`src/rtl/bcd_counter_n.sv`:
```
// -----------------------------------------------------------------------------
// bcd_counter_n
//   N-digit BCD up/down counter with per-digit ripple enables, parallel load,
//   direction control and a wrap/saturate mode at terminal count.
//
// Parameters
//   DIGITS   number of BCD digits (>= 2)
//   WRAP     1: roll over at terminal count, 0: hold at terminal count
//
// Ports
//   clk       in   rising-edge clock
//   reset     in   synchronous, active-high reset
//   en        in   count enable for digit 0
//   up        in   1 = count up, 0 = count down
//   load      in   synchronous parallel load (beats en)
//   load_val  in   BCD load value, digit i at [4i+3:4i]
//   q         out  registered BCD count, digit 0 least significant
//   ena       out  ena[i-1] = digit i steps this cycle (combinational)
//   ovf       out  registered pulse: terminal-count event on the last edge
//   bad_load  out  registered pulse: last load carried a nibble > 9
// -----------------------------------------------------------------------------
module bcd_counter_n #(
    parameter int DIGITS = 4,
    parameter bit WRAP   = 1'b1
) (
    input  logic                clk,
    input  logic                reset,
    input  logic                en,
    input  logic                up,
    input  logic                load,
    input  logic [4*DIGITS-1:0] load_val,
    output logic [4*DIGITS-1:0] q,
    output logic [DIGITS-2:0]   ena,
    output logic                ovf,
    output logic                bad_load
);

    // Up step of one BCD digit: 9 rolls to 0.
    function automatic logic [3:0] bcd_inc(input logic [3:0] d);
        if (d >= 4'd9) begin
            return 4'd0;
        end else begin
            return d + 4'd1;
        end
    endfunction

    // Down step of one BCD digit: 0 rolls to 9.
    function automatic logic [3:0] bcd_dec(input logic [3:0] d);
        if (d == 4'd0) begin
            return 4'd9;
        end else if (d > 4'd9) begin
            return 4'd9;
        end else begin
            return d - 4'd1;
        end
    endfunction

    // Replace a non-decimal nibble by zero.
    function automatic logic [3:0] bcd_clean(input logic [3:0] d);
        if (d > 4'd9) begin
            return 4'd0;
        end else begin
            return d;
        end
    endfunction

    logic [4*DIGITS-1:0] r_q;
    logic                r_ovf;
    logic                r_bad_load;

    logic [DIGITS-1:0]   w_run9;     // all digits below i are 9
    logic [DIGITS-1:0]   w_run0;     // all digits below i are 0
    logic                w_all9;
    logic                w_all0;
    logic                w_term;
    logic                w_sat;      // saturating hold at terminal count
    logic [DIGITS-1:0]   w_step;
    logic [4*DIGITS-1:0] w_next_q;
    logic [4*DIGITS-1:0] w_load_q;
    logic                w_load_bad;

    // Ripple-carry prefix of "lower digits at 9 / at 0" for every digit.
    always_comb begin
        logic v_a9;
        logic v_a0;
        v_a9   = 1'b1;
        v_a0   = 1'b1;
        w_run9 = '0;
        w_run0 = '0;
        for (int i = 0; i < DIGITS; i++) begin
            w_run9[i] = v_a9;
            w_run0[i] = v_a0;
            v_a9 = v_a9 & (r_q[4*i +: 4] == 4'd9);
            v_a0 = v_a0 & (r_q[4*i +: 4] == 4'd0);
        end
        w_all9 = v_a9;
        w_all0 = v_a0;
    end

    // Terminal count, per-digit step decisions and the next count value.
    always_comb begin
        w_term   = up ? w_all9 : w_all0;
        w_sat    = en & w_term & (WRAP == 1'b0);
        w_step   = '0;
        w_next_q = r_q;
        for (int i = 0; i < DIGITS; i++) begin
            w_step[i] = en & ~w_sat & (up ? w_run9[i] : w_run0[i]);
            if (w_step[i]) begin
                w_next_q[4*i +: 4] = up ? bcd_inc(r_q[4*i +: 4]) : bcd_dec(r_q[4*i +: 4]);
            end else begin
                w_next_q[4*i +: 4] = r_q[4*i +: 4];
            end
        end
    end

    // Sanitised load value and detection of non-decimal nibbles.
    always_comb begin
        w_load_q   = '0;
        w_load_bad = 1'b0;
        for (int i = 0; i < DIGITS; i++) begin
            w_load_q[4*i +: 4] = bcd_clean(load_val[4*i +: 4]);
            w_load_bad         = w_load_bad | (load_val[4*i +: 4] > 4'd9);
        end
    end

    // Ripple enables for digits 1..DIGITS-1; suppressed whenever the edge is
    // a reset or load so downstream logic never sees a phantom step.
    always_comb begin
        if (reset || load) begin
            ena = '0;
        end else begin
            ena = w_step[DIGITS-1:1];
        end
    end

    // State registers: reset beats load beats counting.
    always_ff @(posedge clk) begin
        if (reset) begin
            r_q        <= '0;
            r_ovf      <= 1'b0;
            r_bad_load <= 1'b0;
        end else if (load) begin
            r_q        <= w_load_q;
            r_ovf      <= 1'b0;
            r_bad_load <= w_load_bad;
        end else begin
            r_q        <= w_next_q;
            r_ovf      <= en & w_term;
            r_bad_load <= 1'b0;
        end
    end

    assign q        = r_q;
    assign ovf      = r_ovf;
    assign bad_load = r_bad_load;

endmodule

```
`config.mk`:
```
export PLATFORM = ihp-sg13g2
export DESIGN_NAME = bcd_counter_n
export DESIGN_NICKNAME = d
export VERILOG_FILES = /design/src/rtl/bcd_counter_n.sv
export SDC_FILE = /design/constraint.sdc
export NUM_CORES = 1
export LEC_CHECK = 0
export CAP_MARGIN = 20
export CELL_PAD_IN_SITES_DETAIL_PLACEMENT = 1
export CELL_PAD_IN_SITES_GLOBAL_PLACEMENT = 1
export CORE_MARGIN = 35
export CORE_UTILIZATION = 49
export DETAILED_ROUTE_END_ITERATION = 10
export DONT_BUFFER_PORTS = 1
export PLACE_DENSITY_LB_ADDON = 0.1
export SLEW_MARGIN = 0
export SYNTH_ARGS = -nofsm -noshare
export SYNTH_HDL_FRONTEND = slang
export SYNTH_SLANG_ARGS = --single-unit
```
`constraint.sdc`:
```
create_clock -name clk -period 1.4 [get_ports clk]
set_input_delay 0.07 -clock clk [delete_from_list [all_inputs] [get_ports clk]]
set_output_delay 0.07 -clock clk [all_outputs]
set_load 0.01 [all_outputs]
```
==> flow_summary_export.csv, run 1 <==
group,metric,value,unit
critical_path,cp.required,1480,ps
clock_tree,cts_buffers,5,
timing,setup_tns,0,ps
logic_synthesis,ys_seq_elements,18,
logic_synthesis,synth.distinct_cells,33,
clock_tree,cts_setup_buffers,0,
timing,worstMarginPinSlew,427,ps
power,vdd_drop_max,0.00190,V
route,drt_wl_total,8.68,mm
clock_tree,cts_tree,"built",
timing,setup_viol,0,
critical_path,critPathLaunchType,"flip-flop",
final_layout,layout.nets,304,
global_routing,grt_max_degree,44,
clock_tree,htreeDepth,2,
power,p_switching,0.339,mW
timing,skew,3.86,ps
power,pwr-share-seq,0.576,
clock_tree,clock_path_buffers,2,
floorplan,die_x,152,um
route,drt-metal2-wl,4.31,mm
power,power_report.internal_total,0.994,mW
route,drt_iter0_drc,129,
critical_path,setup.worst_path.end_class,"flip-flop",
route,wl_per_cell,30.7,um
timing,hold_viol,0,
route,drt-vias-per-instance,6.86,
timing,rsz0062_at_grt,"false",
logic_synthesis,synthFlopType,"dfrbpq_1",
clock_tree,cts-root-buf,"buf_4",
critical_path,critPathArrivalTime,1350,ps
global_routing,grt_pass1_vias,1930,
timing,slew_headroom,0.830,
final_layout,fillers,466,
route,ant_nets,0,
place,hpwl,6.67,mm
logic_synthesis,synthCells,253,
power,pwr-share-clk,0.202,
final_layout,final_common_cell,"a21oi_1",
route,via_count,1942,
clock_tree,clock_sinks,18,
clock_tree,clock_latency,190,ps
timing,fin_crit_sh,0.913,
timing,slew_viol_final,0,
worst_hold_path,hold_path.class,"input pin to flip-flop",
floorplan,core_area,0.00617,sq mm
logic_synthesis,synth.avg_cell_area,13.0,sq um
clock_tree,cts.clk_slew.worst_paths,40,ps
floorplan,pin_count,42,
status,status,"finished, final reports clean",
final_layout,mostFrequentLayoutCells,"a21oi_1 (30), buf_1 (27), o21ai_1 (23)",
logic_synthesis,synth_area,0.00328,sq mm
logic_synthesis,synth_warnings,1,
route,metal3WireLength,4.12,mm
timing,finalHoldWorstSlack,9.75,ps
final_layout,n_antenna_cell,0,
global_routing,grt_pass1_wl,13.3,mm
power,leakage,151,nW
floorplan,rows,20,
floorplan,fp.dieH,152,um
final_layout,drive_gt1_frac,0.0318,
route,drt-pass1-iter-count,4,
route,drc,0,
power,power_density,388,mW/mm^2
critical_path,path_max_fanout,6,
global_routing,grt_use_total,0.0494,
floorplan,die-area,0.0230,sq mm
power,comb_power_share,0.222,
final_layout,area_delta_synth_final,4.76,%
timing,finalCriticalPeriod,1280,ps
place,place.gp.congestion,0.510,
global_routing,antenna_found_initial,0,
timing,drv_fanout,0,
floorplan,initial_core_util,0.532,
floorplan,tapCellCount,0,
logic_synthesis,synth_seq_area_share,0.269,
route,wl_metal4,263,um
global_routing,grt.overflow.total,0,
timing,fmax,782,MHz
flow_run,maxCapViolCount,0,
power,sw_frac_of_total,0.254,
place,place.port_buffers,0,
critical_path,worstSetupPathType,"flip-flop to flip-flop",
cells in the mapped netlist (5+ instances only):
library cell,instances,share of area
buf_1,12,0.027
and2_1,7,0.019
inv_1,16,0.027
nand4_1,5,0.017
dfrbpq_1,18,0.27
a221oi_1,14,0.062
nor2_1,17,0.038
xnor2_1,6,0.027
nand2b_1,5,0.014
and4_1,5,0.022
a21oi_1,31,0.086
nand2_1,10,0.022
nor3_1,13,0.036
nand3_1,12,0.033
nor2b_1,6,0.017
or2_1,8,0.022
nor4_1,5,0.017
o21ai_1,23,0.064
buf_2,5,0.014
mux2_1,5,0.028
power by group through the flow:
stage          clock (mW)  combinational (mW)  sequential [mW]
5_1_grt             0.294               0.331            0.771
2_1_floorplan           0               0.253            0.772
6_report            0.269               0.296            0.768
4_1_cts             0.273               0.295            0.767
3_3_place_gp            0               0.281            0.774
3_5_place_dp            0               0.284            0.775
per-layer routing:
layer   track usage  up-vias  part of all wire
Metal5            0        -                 0
Metal4            0        0             0.030
Metal3       0.0839       36              0.47
Metal2        0.117      932              0.50
Metal1            -      974                 -
cell families (layout without fill, tap and decap cells):
group / after synthesis / count (layout) / share of synthesized area
simple gates: 106 / 106 / 0.312
xor+xnor: 6 / 6 / 0.0265
buf+inv: 40 / 53 / 0.118
compound gates: 77 / 77 / 0.244
flops: 18 / 18 / 0.269
mux: 5 / 5 / 0.0277
other cells: 1 / 18 / 0.00221
registers in the layout (all words and copies together) (netlist names):
register / count
bad_load: 1
q: 16
ovf: 1
critical path: stages, from the launching register on:
cell      delay [ps]
dfrbpq_1         240
and4_1           190
nand3_1          130
o21ai_1          260
a21o_2           200
mux2_1           160
per-stage QoR:
step                 util  instances  area [sq um]  worst slack, ps  total power [mW]
finish              0.557        283          3440              122              1.33
global route        0.557        283          3440             30.7              1.40
CTS                 0.554        281          3420              117              1.34
detailed placement  0.532        271          3280              146              1.06
global placement    0.532        271          3280              174              1.05
floorplan               -        270          3400              177              1.02
path summary, 6_finish.rpt:
check	startpoint	endpoint	slack, ps	depth (start not counted)
worst min register to register	q[7]	q[7]	410	2
worst max register to register	q[7]	q[14]	120	5
worst min-delay path	load_val[2]	q[2]	10	2
worst max-delay path	q[7]	q[14]	120	5
cell type report:
class / instances / area, sq um / area share
multi-input combinational: 194 / 2010 / 0.584
sequential: 18 / 882 / 0.257
timing repair buffer: 30 / 245 / 0.0713
tie: 18 / 131 / 0.0380
inverter: 16 / 87.1 / 0.0253
clock buffer: 5 / 72.6 / 0.0211
clock inverter: 2 / 10.9 / 0.00317
timing repair:
action	CTS	global route
hold endpoints to repair	15	0
resized for setup	0	1
setup endpoints to repair	0	1
hold buffers	3	0
Power figures use the tool's default switching activity.
==> inputs of run 2 (changes only) <==
--- a/config.mk
+++ b/config.mk
@@ -11,3 +11,3 @@
 export CORE_MARGIN = 35
-export CORE_UTILIZATION = 49
+export CORE_UTILIZATION = 44
 export DETAILED_ROUTE_END_ITERATION = 10
==> constraint.sdc (replaced) <==
create_clock -name clk -period 1.04 [get_ports clk]
set_input_delay 0.052 -clock clk [delete_from_list [all_inputs] [get_ports clk]]
set_output_delay 0.052 -clock clk [all_outputs]
set_load 0.005 [all_outputs]
==> flow_summary_export.csv, run 2 (synthesis results as in run 1) <==
group,metric,value,unit
status,status,"finished with violations",
status,violations,"negative hold slack, negative setup slack",
timing,setup_tns,-1720,ps
route,drt_iter0_drc,164,
critical_path,crit_chain,"nor4_2, nand3_1, o21ai_1, buf_1, a21o_2, mux2_1",
timing,hold_viol,2,
timing,slew_viol_final,0,
floorplan,die-area,0.0244,sq mm
clock_tree,clock_latency,190,ps
place,dp_slack,-153,ps
route,wl_per_cell,30.5,um
timing,finalCriticalPeriod,1240,ps
critical_path,crit_family,"simple AND/OR/NAND/NOR gates",
final_layout,seq_area,893,sq um
floorplan,tapCellCount,0,
timing,skew,8.53,ps
clock_tree,cts.clk_slew.worst_paths,50,ps
floorplan,die_x,156,um
clock_tree,cts_tree,"built",
final_layout,fin_cells,335,
worst_hold_path,hold_end,"q[0]",
final_layout,n_antenna_cell,0,
worst_hold_path,hold_depth,2,
critical_path,r2r.worst_path.cells,6,
global_routing,grt_pass1_wl,14.1,mm
final_layout,multiInputGateArea,0.00214,sq mm
power,total_power,1.96,mW
timing,rsz0062_at_grt,"true",
timing,finalHoldWorstSlack,-8.95,ps
final_layout,mostFrequentLayoutCells,"buf_1 (49), o21ai_1 (23), buf_2 (22)",
power,vdd_drop_max,0.00469,V
floorplan,rows,22,
critical_path,timing.rr.end,"q[14]",
timing,fmax,810,MHz
global_routing,grt.overflow.total,0,
floorplan,core_area,0.00715,sq mm
critical_path,critPathArrivalTime,1310,ps
clock_tree,clock_sinks,18,
floorplan,initial_core_util,0.459,
place,dpl.cell_count,304,
final_layout,area_delta_synth_final,24.9,%
critical_path,critPathLaunchType,"flip-flop",
route,drt-pass1-iter-count,4,
route,drt_wl_total,10.2,mm
critical_path,setup.worst_path.start,"q[2]",
clock_tree,clock_path_buffers,2,
final_layout,fillers,542,
global_routing,grt_pass1_vias,2031,
timing,slew_headroom,0.911,
global_routing,grt_use_total,0.0507,
timing,drv_fanout,0,
timing,fin_ws,-195,ps
critical_path,path_max_fanout,3,
timing,worstMarginPinSlew,223,ps
global_routing,antenna_found_initial,0,
final_layout,final_common_cell,"buf_1",
worst_hold_path,hold_path.class,"input pin to flip-flop",
power,leakage,173,nW
critical_path,cp.required,1120,ps
critical_path,r2r-start,"q[2]",
clock_tree,cts-root-buf,"buf_4",
route,drt-vias-per-instance,6.30,
final_layout,layout.nets,355,
critical_path,worstSetupPathType,"flip-flop to flip-flop",
critical_path,path_buf_inv,1,
critical_path,setup.worst_path.end_class,"flip-flop",
timing,setup_viol,15,
floorplan,pin_count,42,
timing,fin_crit_sh,1.19,
floorplan,fp.dieH,156,um
critical_path,cpMaxStageDelayCell,"nor4_2",
final_layout,fin_area,0.00410,sq mm
clock_tree,cts_buffers,5,
power,power_density,478,mW/mm^2
place,place.gp.congestion,0.500,
place,hpwl,7.21,mm
final_layout,drive_gt1_frac,0.200,
route,drc,0,
worst_hold_path,worstHoldStart,"load",
place,place.port_buffers,0,
final_layout,largest_register_ffs,16,
critical_path,max_stage_delay,210,ps
clock_tree,htreeDepth,2,
flow_run,maxCapViolCount,0,
place,dpl_cell_area,0.00356,sq mm
critical_path,reg2reg_slack,-200,ps
route,via_count,2109,
global_routing,grt_max_degree,44,
route,ant_nets,0,
-- run 2: worst max path at each step --
stage | endpoint | slack (ps) | cells after the start
2_1_floorplan | q[14] | -120 | 6
3_3_place_gp | q[10] | -150 | 7
3_5_place_dp | q[10] | -150 | 6
4_1_cts | ena[2] | -130 | 5
5_1_grt | ena[2] | -290 | 5
6_report | q[14] | -200 | 6
-- run 2: power by group --
group,internal (mW),switching [mW],total [mW]
registers,0.999,0.0330,1.03
logic,0.254,0.292,0.546
clock network,0.194,0.188,0.382
total,1.45,0.512,1.96
-- run 2: what timing repair did --
item | CTS | global route
setup endpoints to repair | 18 | 20
gates cloned | 0 | 0
gates resized for setup | 21 | 34
endpoints found under the hold margin | 16 | 1
hold buffers | 3 | 1
setup buffers | 9 | 12
pin swaps | 12 | 25
-- run 2: cell type report --
| type | instances | share of cell area |
|---|---|---|
| Clock buffer | 6 | 0.0195 |
| Clock inverter | 2 | 0.00266 |
| Inverter | 16 | 0.0212 |
| Multi-Input combinational cell | 194 | 0.521 |
| Sequential cell | 18 | 0.218 |
| Tie cell | 18 | 0.0319 |
| Timing Repair Buffer | 81 | 0.185 |
-- run 2: metrics by stage --
stage | util | hold slack (ps)
finish | 0.574 | -8.95
CTS | 0.535 | 4.90
detailed placement | 0.499 | 131
global route | 0.574 | 5.18
floorplan | - | 165
global placement | 0.499 | 129
-- run 2: layer usage --
layer   global-route usage  wire length [um]
Metal2               0.134              5900
Metal3              0.0753              4220
Metal4                   0                89
Metal5                   0                 0
